--- config.mk ---
export PLATFORM = ihp-sg13g2
export DESIGN_NAME = bcd_to_c2_converter_flat
export DESIGN_NICKNAME = d
export VERILOG_FILES = /design/src/rtl/bcd_to_c2_converter_if.sv /design/src/rtl/bcd_to_c2_converter.sv /design/src/flat_wrapper.sv
export SDC_FILE = /design/constraint.sdc
export NUM_CORES = 1
export LEC_CHECK = 0
export BUFFER_PORTS_ARGS = -buffer_cell sg13g2_buf_4
export CORE_MARGIN = 20
export CORE_UTILIZATION = 65
export DETAILED_ROUTE_END_ITERATION = 10
export HOLD_SLACK_MARGIN = 0.15
export PLACE_DENSITY = 0.9
export SLEW_MARGIN = 40
export SYNTH_ARGS = -nofsm -noshare
export SYNTH_HDL_FRONTEND = slang
export SYNTH_SLANG_ARGS = --single-unit
--- constraint.sdc ---
create_clock -name clk -period 6.4 [get_ports clk]
set_input_delay 0.64 -clock clk [delete_from_list [all_inputs] [get_ports clk]]
set_output_delay 0.64 -clock clk [all_outputs]
set_load 0.02 [all_outputs]
--- src/rtl/bcd_to_c2_converter_if.sv ---
// Keypad-to-generator conversion bus: start/busy/done handshake, packed BCD in,
// binary frequency word and status flags out.
interface bcd_to_c2_converter_if #(
    parameter int N_DIGITS  = 7,
    parameter int OUT_WIDTH = 23
);
    logic                   start;
    logic [4*N_DIGITS-1:0]  input_BCD;
    logic                   busy;
    logic                   done;
    logic [OUT_WIDTH-1:0]   output_C2;
    logic                   overflow;
    logic                   err_digit;

    modport master (
        output start, input_BCD,
        input  busy, done, output_C2, overflow, err_digit
    );

    modport slave (
        input  start, input_BCD,
        output busy, done, output_C2, overflow, err_digit
    );
endinterface

--- src/rtl/bcd_to_c2_converter.sv ---
// Sequential BCD-to-binary converter: one acc = acc*10 + digit step per clock,
// most significant digit first, with digit-error and saturation flags.
module bcd_to_c2_converter #(
    parameter int N_DIGITS  = 7,
    parameter int OUT_WIDTH = 23,
    parameter int ACC_WIDTH = OUT_WIDTH + 4
) (
    input  logic                 clk,
    input  logic                 rst,
    bcd_to_c2_converter_if.slave bus
);
    localparam int CNT_W = (N_DIGITS > 1) ? $clog2(N_DIGITS) : 1;

    typedef enum logic [1:0] {IDLE, CONV, FINISH} state_t;

    state_t                state, state_next;
    logic [4*N_DIGITS-1:0] shadow, shadow_next;
    logic [ACC_WIDTH-1:0]  acc, acc_next;
    logic [CNT_W-1:0]      cnt, cnt_next;
    logic                  err_latch, err_latch_next;
    logic                  busy_q, busy_next;
    logic                  done_q, done_next;
    logic [OUT_WIDTH-1:0]  result_q, result_next;
    logic                  overflow_q, overflow_next;
    logic                  err_digit_q, err_digit_next;
    logic                  any_bad;
    logic [3:0]            nibble;

    always_comb begin
        any_bad = 1'b0;
        for (int unsigned i = 0; i < N_DIGITS; i++) begin
            if (bus.input_BCD[4*i +: 4] > 4'd9) any_bad = 1'b1;
        end
    end

    assign nibble = shadow[4*int'(cnt) +: 4];

    always_comb begin
        state_next     = state;
        shadow_next    = shadow;
        acc_next       = acc;
        cnt_next       = cnt;
        err_latch_next = err_latch;
        busy_next      = busy_q;
        done_next      = 1'b0;
        result_next    = result_q;
        overflow_next  = overflow_q;
        err_digit_next = err_digit_q;

        case (state)
            IDLE: begin
                if (bus.start) begin
                    shadow_next    = bus.input_BCD;
                    acc_next       = '0;
                    cnt_next       = CNT_W'(N_DIGITS - 1);
                    err_latch_next = any_bad;
                    busy_next      = 1'b1;
                    state_next     = CONV;
                end
            end
            CONV: begin
                // x*10 as (x<<3)+(x<<1); accumulator is wide enough never to wrap
                acc_next = (acc << 3) + (acc << 1) + ACC_WIDTH'(nibble);
                cnt_next = cnt - CNT_W'(1);
                if (cnt == '0) state_next = FINISH;
            end
            FINISH: begin
                if (err_latch) begin
                    result_next    = '0;
                    err_digit_next = 1'b1;
                    overflow_next  = 1'b0;
                end else if (|acc[ACC_WIDTH-1:OUT_WIDTH]) begin
                    result_next    = '1;
                    overflow_next  = 1'b1;
                    err_digit_next = 1'b0;
                end else begin
                    result_next    = acc[OUT_WIDTH-1:0];
                    overflow_next  = 1'b0;
                    err_digit_next = 1'b0;
                end
                done_next  = 1'b1;
                busy_next  = 1'b0;
                state_next = IDLE;
            end
            default: state_next = IDLE;
        endcase
    end

    always_ff @(posedge clk) begin
        if (rst) begin
            state       <= IDLE;
            shadow      <= '0;
            acc         <= '0;
            cnt         <= '0;
            err_latch   <= 1'b0;
            busy_q      <= 1'b0;
            done_q      <= 1'b0;
            result_q    <= '0;
            overflow_q  <= 1'b0;
            err_digit_q <= 1'b0;
        end else begin
            state       <= state_next;
            shadow      <= shadow_next;
            acc         <= acc_next;
            cnt         <= cnt_next;
            err_latch   <= err_latch_next;
            busy_q      <= busy_next;
            done_q      <= done_next;
            result_q    <= result_next;
            overflow_q  <= overflow_next;
            err_digit_q <= err_digit_next;
        end
    end

    assign bus.busy      = busy_q;
    assign bus.done      = done_q;
    assign bus.output_C2 = result_q;
    assign bus.overflow  = overflow_q;
    assign bus.err_digit = err_digit_q;
endmodule
--- src/flat_wrapper.sv ---
// flat-port wrapper written by rule: the top's interface ports become plain ports
module bcd_to_c2_converter_flat 
#(
    parameter int N_DIGITS  = 7,
    parameter int OUT_WIDTH = 23,
    parameter int ACC_WIDTH = OUT_WIDTH + 4
)
  (clk, rst, bus_start, bus_input_BCD, bus_busy, bus_done, bus_output_C2, bus_overflow, bus_err_digit);
  bcd_to_c2_converter_if #(.N_DIGITS(N_DIGITS), .OUT_WIDTH(OUT_WIDTH)) bus_i ();
  input  logic clk;
  input  logic rst;
  input wire logic [$bits(bus_i.start)-1:0] bus_start;
  input wire logic [$bits(bus_i.input_BCD)-1:0] bus_input_BCD;
  output wire logic [$bits(bus_i.busy)-1:0] bus_busy;
  output wire logic [$bits(bus_i.done)-1:0] bus_done;
  output wire logic [$bits(bus_i.output_C2)-1:0] bus_output_C2;
  output wire logic [$bits(bus_i.overflow)-1:0] bus_overflow;
  output wire logic [$bits(bus_i.err_digit)-1:0] bus_err_digit;
  assign bus_i.start = bus_start;
  assign bus_i.input_BCD = bus_input_BCD;
  assign bus_busy = bus_i.busy;
  assign bus_done = bus_i.done;
  assign bus_output_C2 = bus_i.output_C2;
  assign bus_overflow = bus_i.overflow;
  assign bus_err_digit = bus_i.err_digit;
  bcd_to_c2_converter #(.N_DIGITS(N_DIGITS), .OUT_WIDTH(OUT_WIDTH), .ACC_WIDTH(ACC_WIDTH)) u_core (.clk(clk), .rst(rst), .bus(bus_i));
endmodule
# After elaboration in Yosys (flattened, before gate mapping)
# Index checks and enable logic that the tools add are counted.
[word_totals]
wordCells = 56
regBits = 88
ram_bits = 0
output_inout_bits = 27
mem_count = 0
inputBits = 31
romBits = 0
latch_bits = 0
[classes]
add_sub_neg = 3
magnitude_cmp = 7
shift = 1
multipliers = 0
n_eq_ne = 4
reduce_logical = 9
muxes = 22
div = 0
bitwise_logic = 0
[ops]
columns = ["op", "n"]
rows = [
  ["$pmux W27 S2", 1],
  ["$mux W23", 2],
  ["$gt A4 B4 Y1 const B", 7],
  ["$shiftx A28 B6 Y4", 1],
  ["$add A27 B27 Y27", 1],
  ["$add A27 B4 Y27", 1],
  ["$mux W27", 1],
  ["$mux W1", 12],
  ["$reduce_and A2 Y1", 4],
  ["$pmux W3 S2", 1],
  ["$mux W2", 2],
  ["$pmux W2 S2", 1],
  ["$reduce_bool A2 Y1", 2],
  ["$reduce_or A4 Y1", 1],
  ["$logic_not A3 Y1", 1],
  ["$mux W3", 1],
  ["$sub A3 B1 Y3 const B", 1],
  ["$eq A2 B1 Y1 const B", 1],
  ["$eq A2 B2 Y1 const B", 1],
  ["$logic_not A2 Y1", 1],
  ["$ne A2 B1 Y1 const B", 1],
  ["$ne A2 B2 Y1 const B", 1],
  ["$pmux W1 S2", 1],
]

# Depth between registers and ports, before layout
# Gate-level depths: netlist (run 1).
[depth]
word_depth = 8
mapped_depth = 17
mapped_depth_nobuf = 13

# Worst setup path after synthesis (run 1)
# No wires, ideal clock.
[synth_timing]
kind = "reg-to-reg"
start = "register u_core.cnt[1]"
end = "register u_core.acc[26]"
stages_incl_launch_ff = 16
t_required_ns = 6.278
synth_period_minus_slack_ns = 2.327
arrival_ns = 2.205
path_buffers = 2
path_slack_ns = 4.073
setup_time_ns = 0.122
cell_sequence = "dfrbpq_1 -> buf_16 -> mux2_1 -> a221oi_1 -> nor3_2 -> a221oi_1 -> a21o_1 -> buf_8 -> a22oi_1 -> a221oi_1 -> a21o_2 -> a22oi_1 -> nor4_2 -> a22oi_1 -> a221oi_1 -> mux2_1"
[synth_via]
elab_chain_len = 3
[synth_lines]
columns = ["element", "line_no", "text"]
rows = [
  ["start: declaration", "bcd_to_c2_converter.sv:19", "logic [CNT_W-1:0] cnt, cnt_next;"],
  ["start signal: assignment", "bcd_to_c2_converter.sv:105", "cnt <= cnt_next;"],
  ["$shiftx A28 B6 Y4", "bcd_to_c2_converter.sv:36", "assign nibble = shadow[4*int'(cnt) +: 4];"],
  ["$add A27 B4 Y27", "bcd_to_c2_converter.sv:63", "acc_next = (acc << 3) + (acc << 1) + ACC_WIDTH'(nibble);"],
  ["$pmux W27 S2", "bcd_to_c2_converter.sv:50", "case (state)"],
  ["end signal: assignment", "bcd_to_c2_converter.sv:104", "acc <= acc_next;"],
  ["end: declaration", "bcd_to_c2_converter.sv:18", "logic [ACC_WIDTH-1:0] acc, acc_next;"],
]
# No other way between the ends.
# A chain may end at the register's enable or synchronous reset.

# Worst setup path after layout (run 1)
# Same ends and word-level chain as after synthesis.

==> flow_metrics.env, run 1 <==
export IMPL_status="finished, violations left"
export IMPL_violations="max-fanout violations"
export IMPL_vias=6432
export IMPL_crit_type="reg -> reg"
export IMPL_yosys_area_share_simple_pct=25.30
export IMPL_muxShareOfSynthArea_pct=2.504
export IMPL_timing_critical_path_mode_cell="a22oi_1"
export IMPL_yosysWarnings=1
export IMPL_cts_max_level=4
export IMPL_relSlewSlack_pct=78.23
export IMPL_postRouteAntennaNets=0
export IMPL_clock_sinks=88
export IMPL_post_cts_setup_buffers=0
export IMPL_cp_max_fo=8
export IMPL_placementRows=35
export IMPL_fillers=846
export IMPL_rsz0062_at_grt="false"
export IMPL_antenna_found_initial=0
export IMPL_multi_input_area_um2=6650
export IMPL_viasPerCell=6.097
export IMPL_dpl_hpwl_mm=18.01
export IMPL_drc=0
export IMPL_ys_seq_elements=88
export IMPL_fin_setup_tns_ps=0
export IMPL_worst_clock_skew_ps=15.19
export IMPL_grtUsageTotal_pct=10.25
export IMPL_p_leak_nw=339.1
export IMPL_drtIter0Drc=363
export IMPL_hold_worst_slack_ps=286.5
export IMPL_synth_compound_area_share_pct=19.31
export IMPL_die_h_um=175.6
export IMPL_grt_overflow=0
export IMPL_period_share_pct=44.53
export IMPL_layout_cells_most_common="nand2_1"
export IMPL_cp_slowest_cell="a221oi_1"
export IMPL_maxCapViolations=0
export IMPL_core_area_um2=17910
export IMPL_synthCells=889
export IMPL_worstPathBufferInverterCount=1
export IMPL_insertion_delay_ps=340
export IMPL_ys_types=37
export IMPL_finalCriticalPeriod_ps=2850
export IMPL_drive_gt1_share_pct=8.815
export IMPL_postCtsResizedCells=0
export IMPL_fin_nets=1080
export IMPL_max_freq_mhz=350.9
export IMPL_start_kind="flip-flop"
export IMPL_n_tap_cell=0
export IMPL_design_area_um2=13600
export IMPL_cts_root_buf="buf_4"
export IMPL_slowest_delay_ps=460
export IMPL_first_global_vias=6168
export IMPL_yosysSeqAreaShare_pct=36.06
export IMPL_grt_max_degree=17
export IMPL_port_buffers=57
export IMPL_final_cell_mix="nand2_1, o21ai_1, dfrbpq_1, tiehi, nor2_1"
export IMPL_totalWireLength_mm=23.39
export IMPL_firstDrtPassIters=5
export IMPL_hold_viol=0
export IMPL_wl_per_cell_um=22.17
export IMPL_die_area_um2=30840
export IMPL_finalMaxSlewViolations=0
export IMPL_start_util_pct=66.76
export IMPL_ff_latch_area_um2=4311
export IMPL_ir_drop_mv=0.8658
export IMPL_numCtsBuffers=17
export IMPL_crit_family="compound AO/OA/AOI/OAI gates"
export IMPL_required_ps=6620
export IMPL_fanout_violations=1
export IMPL_clk_pin_slew_ps=40
export IMPL_diodes=0
export IMPL_place_area_um2=13160
export IMPL_syn_cell_area_um2=11960
export IMPL_synth_xor_area_share_pct=8.500
export IMPL_powerDensity_nw_per_um2=91.39
export IMPL_worstPathCellList="buf_1, mux2_2, a22oi_1, a221oi_1, a21o_1, a21o_1, a22oi_1, a221oi_1, a21o_2, a22oi_1, nor4_2, a22oi_1, a221oi_1, mux2_1"
export IMPL_gp_congestion=0.5025
export IMPL_syn_area_per_cell_um2=13.45
export IMPL_synth_comb_area_leader="simple AND/OR/NAND/NOR gates"
export IMPL_cp_arrival_ps=3070
export IMPL_io_pin_count=58
export IMPL_setup_viol=0
export IMPL_die_w_um=175.6
export IMPL_hp_class="reg -> reg"
export IMPL_end_kind="flip-flop"
export IMPL_grt_pass1_wl_mm=37.72
export IMPL_clockBufferDepth=2
export IMPL_ctsHoldBuffers=0
export IMPL_worstMarginPinSlew_ps=545.8
export IMPL_area_growth_pct=13.75
export IMPL_cts_tree="done"
==> power by group <==
part,switching [mW],internal [mW]
Clock,0.150,0.192
Combinational,0.0723,0.0501
Sequential,0.0106,0.767
Total,0.233,1.01
==> synthesized netlist by cell type, drive strengths merged <==
cell / instances / area share (%)
or3: 3 / 0.32
nor2: 82 / 5.0
or4: 1 / 0.12
dfrbpq: 88 / 36
xor2: 21 / 2.5
a221oi: 13 / 1.6
mux2: 14 / 2.2
a21oi: 72 / 5.6
xnor2: 49 / 5.9
inv: 31 / 1.5
nor3: 27 / 2.2
buf: 80 / 6.8
o21ai: 110 / 8.3
a22oi: 29 / 2.6
tiehi: 1 / 0.061
nand2: 158 / 9.6
nand3: 15 / 1.1
mux4: 1 / 0.32
a21o: 11 / 1.2
or2: 5 / 0.38
nand2b: 30 / 2.3
and3: 2 / 0.21
nand3b: 5 / 0.53
nor2b: 15 / 1.2
and2: 13 / 0.99
nand4: 6 / 0.55
nor4: 7 / 0.82
==> flip-flops by register name (all words and copies together), names as in the netlist <==
signal                flops
u_core.shadow            28
u_core.cnt                3
u_core.err_latch          1
u_core.bus.overflow       1
u_core.state              2
u_core.bus.err_digit      1
u_core.bus.busy           1
u_core.bus.done           1
u_core.acc               27
u_core.bus.output_C2     23
==> per-stage QoR <==
stage                     std cells  setup WS [ps]  total power, mW  utilization, %
after detailed placement       1030           3607           0.9045           73.51
final                          1055           3550            1.243           75.94
after floorplan                 976           4073           0.8773               -
after global routing           1055           3317            1.280           75.94
after CTS                      1055           3582            1.245           75.94
after global placement         1030           3735           0.9013           73.51
==> cell type report <==
| class | count | area share [%] |
|---|---|---|
| Clock buffer | 17 | 2.882 |
| Clock inverter | 8 | 0.3202 |
| Timing Repair Buffer | 134 | 10.19 |
| Tie cell | 88 | 4.696 |
| Multi-Input combinational cell | 689 | 48.90 |
| Sequential cell | 88 | 31.70 |
| Inverter | 31 | 1.308 |
==> worst min-delay path: cells and delay by family (launching register included) <==
family / cells / cell delay (ps)
flops: 1 / 180
compound gates: 1 / 40
simple gates: 1 / 40
==> logic make-up (layout without fill, tap and decap cells) <==
logic type                count (synthesis)  count (layout)
muxes                                    15              15
buffers and inverters                   111             190
other                                     1              88
AOI/OAI and AO/OA                       235             235
DFF                                      88              88
xor gates and xnor gates                 70              70
and+or+nand+nor                         369             369
==> final timing paths <==
path         cells past startpoint  slack (ps)                    start                       to
max                             14        3550            u_core.cnt[1]           u_core.acc[26]
max reg2reg                     14        3550            u_core.cnt[1]           u_core.acc[26]
min                              2         290  u_core.bus.output_C2[2]  u_core.bus.output_C2[2]
min reg2reg                      2         290  u_core.bus.output_C2[2]  u_core.bus.output_C2[2]
==> metal layers <==
layer | track usage [%] | share of wire (%) | wire length (µm)
Metal5 | 0 | 0.15 | 36
Metal3 | 15.91 | 44 | 10340
Metal4 | 0.07359 | 5.2 | 1224
Metal2 | 26.23 | 50 | 11790
No activity file was read; power rests on OpenSTA's default activity.
==> run 2: changes to the inputs <==
--- a/config.mk
+++ b/config.mk
@@ -7,10 +7,10 @@
 export LEC_CHECK = 0
 export BUFFER_PORTS_ARGS = -buffer_cell sg13g2_buf_4
 export CORE_MARGIN = 20
-export CORE_UTILIZATION = 65
+export CORE_UTILIZATION = 55
 export DETAILED_ROUTE_END_ITERATION = 10
 export HOLD_SLACK_MARGIN = 0.15
-export PLACE_DENSITY = 0.9
+export PLACE_DENSITY = 0.81
 export SLEW_MARGIN = 40
 export SYNTH_ARGS = -nofsm -noshare
 export SYNTH_HDL_FRONTEND = slang
==> constraint.sdc (replaced) <==
create_clock -name clk -period 2.46 [get_ports clk]
set_input_delay 0.246 -clock clk [delete_from_list [all_inputs] [get_ports clk]]
set_output_delay 0.246 -clock clk [all_outputs]
set_load 0.02 [all_outputs]
==> run 2 against run 1 <==
Compared with the run above:
- the run ends with max-fanout violations, negative setup slack unresolved
- sequential share of layout area is 2.4 points lower
- register-to-register slack worse by 3600 ps
- first-iteration DRC count is 39% higher
- core utilization fell by 6.1 points
- design area increased by 8.3%
- fmax up 14%
- via count increased by 3.0%
- worst hold slack worse by 2.2 ps
- routed wire length grew 5.6%
- global-route usage decreased by 0.97 points
- largest cell class unchanged
==> flow_metrics.env, run 2 (synthesis gave the netlist of run 1 again) <==
export IMPL_status="finished, violations left"
export IMPL_violations="max-fanout violations, negative setup slack"
export IMPL_cts_root_buf="buf_8"
export IMPL_hp_class="reg -> reg"
export IMPL_required_ps=2640
export IMPL_dpl_hpwl_mm=18.28
export IMPL_worstHoldPathCells=2
export IMPL_port_buffers=57
export IMPL_cts_tree="done"
export IMPL_die_area_um2=35130
export IMPL_holdPathEnd="u_core.bus.output_C2[18]"
export IMPL_clock_sinks=88
export IMPL_start_util_pct=56.66
export IMPL_totalWireLength_mm=24.70
export IMPL_wl_per_cell_um=22.19
export IMPL_firstDrtPassIters=5
export IMPL_postRouteAntennaNets=0
export IMPL_setup_slack_ps=-44.58
export IMPL_finalMaxSlewViolations=0
export IMPL_viasPerCell=5.951
export IMPL_drive_gt1_share_pct=10.24
export IMPL_crit_type="reg -> reg"
export IMPL_first_global_vias=6381
export IMPL_r2r_slack_ps=-40
export IMPL_insertion_delay_ps=310
export IMPL_die_h_um=187.4
export IMPL_layout_cells_most_common="nand2_1"
export IMPL_final_cell_mix="nand2_1, o21ai_1, buf_1"
export IMPL_die_w_um=187.4
export IMPL_powerDensity_nw_per_um2=261.1
export IMPL_grt_pass1_wl_mm=39.21
export IMPL_rsz0062_at_grt="true"
export IMPL_gp_congestion=0.5354
export IMPL_maxCapViolations=0
export IMPL_placementRows=38
export IMPL_cp_arrival_ps=2690
export IMPL_core_area_um2=21100
export IMPL_fanout_violations=1
export IMPL_hp_start="u_core.bus.output_C2[18]"
export IMPL_area_growth_pct=23.22
export IMPL_ir_drop_mv=7.519
export IMPL_relSlewSlack_pct=83.18
export IMPL_fin_setup_tns_ps=-55.86
export IMPL_largest_register="u_core.shadow"
export IMPL_utilization_pct=69.82
export IMPL_worstMarginPinSlew_ps=421.7
export IMPL_hold_worst_slack_ps=284.2
export IMPL_drtIter0Drc=506
export IMPL_reg2reg_depth=16
export IMPL_setup_viol=2
export IMPL_rr_startpoint="u_core.cnt[1]"
export IMPL_largest_reg_flops=28
export IMPL_n_tap_cell=0
export IMPL_cp_max_fo=4
export IMPL_clk_pin_slew_ps=30
export IMPL_diodes=0
export IMPL_cts_max_level=4
export IMPL_fin_total_pwr_mw=3.847
export IMPL_period_share_pct=101.8
export IMPL_r2r_end="u_core.acc[26]"
export IMPL_p_leak_nw=494.7
export IMPL_worst_clock_skew_ps=11.03
export IMPL_clockBufferDepth=2
export IMPL_grtUsageTotal_pct=9.279
export IMPL_finalCriticalPeriod_ps=2505
export IMPL_hold_viol=0
export IMPL_start_kind="flip-flop"
export IMPL_fillers=1000
export IMPL_max_freq_mhz=399.3
export IMPL_grt_overflow=0
export IMPL_numCtsBuffers=17
export IMPL_io_pin_count=58
export IMPL_vias=6623
export IMPL_grt_max_degree=17
export IMPL_pre_cts_slack_ps=-45.19
export IMPL_end_kind="flip-flop"
export IMPL_antenna_found_initial=0
export IMPL_fin_nets=1138
export IMPL_drc=0
==> run 2: cell count changes in the layout (fill, tap and decap cells not counted), sizes merged <==
| cell | before | now |
|---|---|---|
| buf | 151 | 180 |
| dlygate4sd3 | 0 | 29 |
==> run 2: stage by stage <==
step	cell area (µm²)	std cells
after global routing	14730	1113
after detailed placement	13310	1046
final	14730	1113
after floorplan	12590	976
after CTS	14610	1103
after global placement	13310	1046
==> run 2: worst max path at each step <==
| stage | startpoint | to | cells past startpoint |
|---|---|---|---|
| after floorplan | u_core.cnt[1] | u_core.acc[26] | 15 |
| after global placement | u_core.cnt[1] | u_core.acc[26] | 15 |
| after detailed placement | u_core.cnt[1] | u_core.acc[26] | 15 |
| after CTS | u_core.cnt[0] | u_core.acc[26] | 17 |
| after global routing | u_core.cnt[1] | u_core.acc[26] | 16 |
| final | u_core.cnt[1] | u_core.acc[26] | 16 |
==> run 2: repair_timing <==
action | CTS | global route
endpoints found under the hold margin | 29 | 0
hold buffers | 29 | 0
endpoints found under the setup margin | 2 | 9
gates resized for setup | 3 | 10
pin swaps | 5 | 25
setup buffers | 3 | 10
==> run 2: critical path, stage by stage, from the launching register on <==
cell	delay (ps)
dfrbpq_2	200
buf_2	90
mux2_1	160
a221oi_1	210
nor3_1	100
a221oi_1	190
a21o_1	160
buf_1	80
a221oi_1	80
a221oi_1	180
buf_2	130
a21o_2	130
a21oi_2	80
o21ai_1	170
a22oi_1	90
a221oi_1	160
mux2_1	190
==> run 2: layer usage <==
metal   routed length, µm  track usage (%)  vias to the layer above
Metal5                  5                0                        -
Metal4               1409           0.2144                        2
Metal3              10700            14.24                      247
Metal2              12580            23.80                     2965
Metal1                  -                -                     3409
==> run 2: cell type report <==
| cell class | instances | area (µm²) | share of cell area [%] |
|---|---|---|---|
| clock buffers | 17 | 749.3 | 5.087 |
| clock inverters | 8 | 43.55 | 0.2956 |
| inverters | 31 | 177.8 | 1.207 |
| multi-input cells | 689 | 6684 | 45.38 |
| flip-flops and latches | 88 | 4315 | 29.29 |
| tie cells | 88 | 638.7 | 4.336 |
| repair buffers | 192 | 2123 | 14.41 |
==> run 2: power by group <==
part / internal, mW / switching, mW
registers: 2.00 / 0.0278
clock network: 0.983 / 0.467
logic: 0.169 / 0.200
==> run 3: changes to the inputs <==
--- a/config.mk
+++ b/config.mk
@@ -9,6 +9,7 @@
 export CORE_MARGIN = 20
 export CORE_UTILIZATION = 55
 export DETAILED_ROUTE_END_ITERATION = 10
+export GPL_TIMING_DRIVEN = 0
 export HOLD_SLACK_MARGIN = 0.15
 export PLACE_DENSITY = 0.81
 export SLEW_MARGIN = 40
==> run 3 against run 2 <==
Compared with the run above:
- the flow still finishes with violations (max-fanout violations, negative setup slack)
- clock skew down 7.2 ps
- largest power group unchanged
- fmax down 0.57%
- design area up 4.8%
- worst setup slack worse by 14 ps
- sequential share of layout area down 1.4 points
- via count up 7.3%
- routed wire length up 14%
- worst hold slack worse by 110 ps
- critical path depth up 4
- sequential power about the same
- combinational power up 19%
- core utilization up 3.4 points
==> flow_metrics.env, run 3 (synthesis gave the netlist of run 1 again) <==
export IMPL_grt_max_degree=17
export IMPL_ir_drop_mv=6.406
export IMPL_totalWireLength_mm=28.04
export IMPL_area_growth_pct=29.17
export IMPL_drtIter0Drc=509
export IMPL_cts_max_level=4
export IMPL_io_pin_count=58
export IMPL_powerDensity_nw_per_um2=253.3
export IMPL_busiest_layer="Metal2"
export IMPL_maxCapViolations=0
export IMPL_start_util_pct=56.66
export IMPL_n_tap_cell=0
export IMPL_metal2Wirelength_mm=13.77
export IMPL_core_area_um2=21100
export IMPL_numCtsBuffers=17
export IMPL_use_metal3_pct=16.24
export IMPL_end_kind="flip-flop"
export IMPL_grt_overflow=0
export IMPL_crit_type="reg -> reg"
export IMPL_cp_arrival_ps=2690
export IMPL_timing_critical_path_mode_cell="buf_1"
export IMPL_setup_slack_ps=-58.84
export IMPL_cp_depth=20
export IMPL_clockBufferDepth=2
export IMPL_worstHoldPathCells=3
export IMPL_postRouteAntennaNets=0
export IMPL_period_share_pct=102.4
export IMPL_hold_viol=0
export IMPL_hold_worst_slack_ps=178.9
export IMPL_fanout_violations=1
export IMPL_placementRows=38
export IMPL_gp_congestion=0.5349
export IMPL_cp_slowest_cell="a221oi_1"
export IMPL_port_buffers=56
export IMPL_die_w_um=187.4
export IMPL_design_area_um2=15440
export IMPL_slowest_delay_ps=210
export IMPL_dr_wl_metal4_mm=2.116
export IMPL_antenna_found_initial=0
export IMPL_grt_pass1_wl_mm=43.63
export IMPL_drive_gt1_share_pct=11.26
export IMPL_finalCriticalPeriod_ps=2519
export IMPL_final_cell_mix="nand2_1, buf_1, o21ai_1"
export IMPL_required_ps=2630
export IMPL_dpl_hpwl_mm=20.20
export IMPL_first_global_vias=6797
export IMPL_cts_root_buf="buf_8"
export IMPL_setup_viol=3
export IMPL_max_freq_mhz=397.0
export IMPL_clk_pin_slew_ps=30
export IMPL_metal2_usage_pct=26.46
export IMPL_grtUsageTotal_pct=10.44
export IMPL_die_area_um2=35130
export IMPL_diodes=0
export IMPL_hp_class="in -> reg"
export IMPL_drc=0
export IMPL_start_kind="flip-flop"
export IMPL_fin_nets=1206
export IMPL_fin_total_pwr_mw=3.912
export IMPL_worst_clock_skew_ps=3.808
export IMPL_worstMarginPinSlew_ps=341.6
export IMPL_cp_max_fo=7
export IMPL_status="finished, violations left"
export IMPL_fillers=988
export IMPL_vias=7105
export IMPL_cts_tree="done"
export IMPL_firstDrtPassIters=5
export IMPL_layout_cells_most_common="nand2_1"
export IMPL_insertion_delay_ps=300
export IMPL_rsz0062_at_grt="true"
export IMPL_worstPathCellList="buf_8, mux2_1, a221oi_1, buf_1, nor4_2, a221oi_1, a21o_1, buf_8, a22oi_1, a221oi_1, buf_2, a21o_2, a22oi_1, nor3_2, buf_1, buf_1, buf_1, nand2_1, xnor2_1, o21ai_1"
export IMPL_clock_sinks=88
export IMPL_viasPerCell=6.016
export IMPL_largest_reg_flops=28
export IMPL_place_area_um2=13850
export IMPL_die_h_um=187.4
export IMPL_reg2reg_depth=20
export IMPL_wl_per_cell_um=23.75
export IMPL_worstPathBufferInverterCount=7
export IMPL_fin_setup_tns_ps=-113.8
export IMPL_finalMaxSlewViolations=0
export IMPL_p_leak_nw=458.6
export IMPL_metal3_length_mm=12.09
export IMPL_use_metal4_pct=0.2648
export IMPL_largest_register="u_core.shadow"
export IMPL_relSlewSlack_pct=86.38
export IMPL_crit_family="compound AO/OA/AOI/OAI gates"
export IMPL_violations="max-fanout violations, negative setup slack"
## run 3: cell types whose count changed in the layout (fill, tap and decap cells not counted), moves of 2 or more
cell,delta
buf_4,+6
buf_8,+8
nand2_2,-2
nor2_1,-3
nor2_2,+3
nand2_1,+2
dlygate4sd3_1,-2
buf_1,+54
## run 3: final cells by class
cell class	count	area (µm²)	share of cell area (%)
clock inverters	8	43.55	0.2820
flip-flops and latches	88	4313	27.93
clock buffers	17	749.3	4.853
inverters	31	177.8	1.151
repair buffers	182	2063	13.36
tie cells	88	638.7	4.136
plain buffers	78	749.3	4.853
multi-input cells	689	6708	43.44
## run 3: timing repair
action                     CTS  global route
setup buffers               26            11
gates resized for setup     13            18
hold buffers                27             0
setup endpoints to repair   11            10
hold endpoints to repair    27             0
pin swaps                   17            13
cloned                       0             0
## run 3: worst min-delay path: stages
cell and delay [ps]:
buf_4 60, nand2_1 50, a21oi_1 80
## run 3: metal layers
layer | vias to the layer above | share of wire [%]
Metal1 | 3554 | -
Metal2 | 3162 | 49
Metal3 | 371 | 43
Metal4 | 18 | 7.5
Metal5 | - | 0.26
## run 3: final timing paths
path | start | endpoint | slack [ps]
setup / recovery | u_core.cnt[1] | u_core.acc[24] | -60
hold reg to reg | u_core.bus.output_C2[13] | u_core.bus.output_C2[13] | 280
hold / removal | bus_input_BCD[21] | u_core.shadow[21] | 180
setup reg to reg | u_core.cnt[1] | u_core.acc[24] | -60
## run 3: per-stage QoR
step / utilization (%) / std cells / setup WS, ps
final: 73.19 / 1181 / -58.84
after global placement: 63.51 / 1032 / -195.8
after global routing: 73.19 / 1181 / -241.6
after detailed placement: 65.64 / 1094 / -442.1
after CTS: 72.49 / 1170 / -7.792
after floorplan: - / 976 / 133.0
## run 3: power by group
group / switching [mW] / internal, mW
combinational: 0.238 / 0.200
clock: 0.474 / 0.983
sequential: 0.0176 / 2.00
total: 0.729 / 3.18
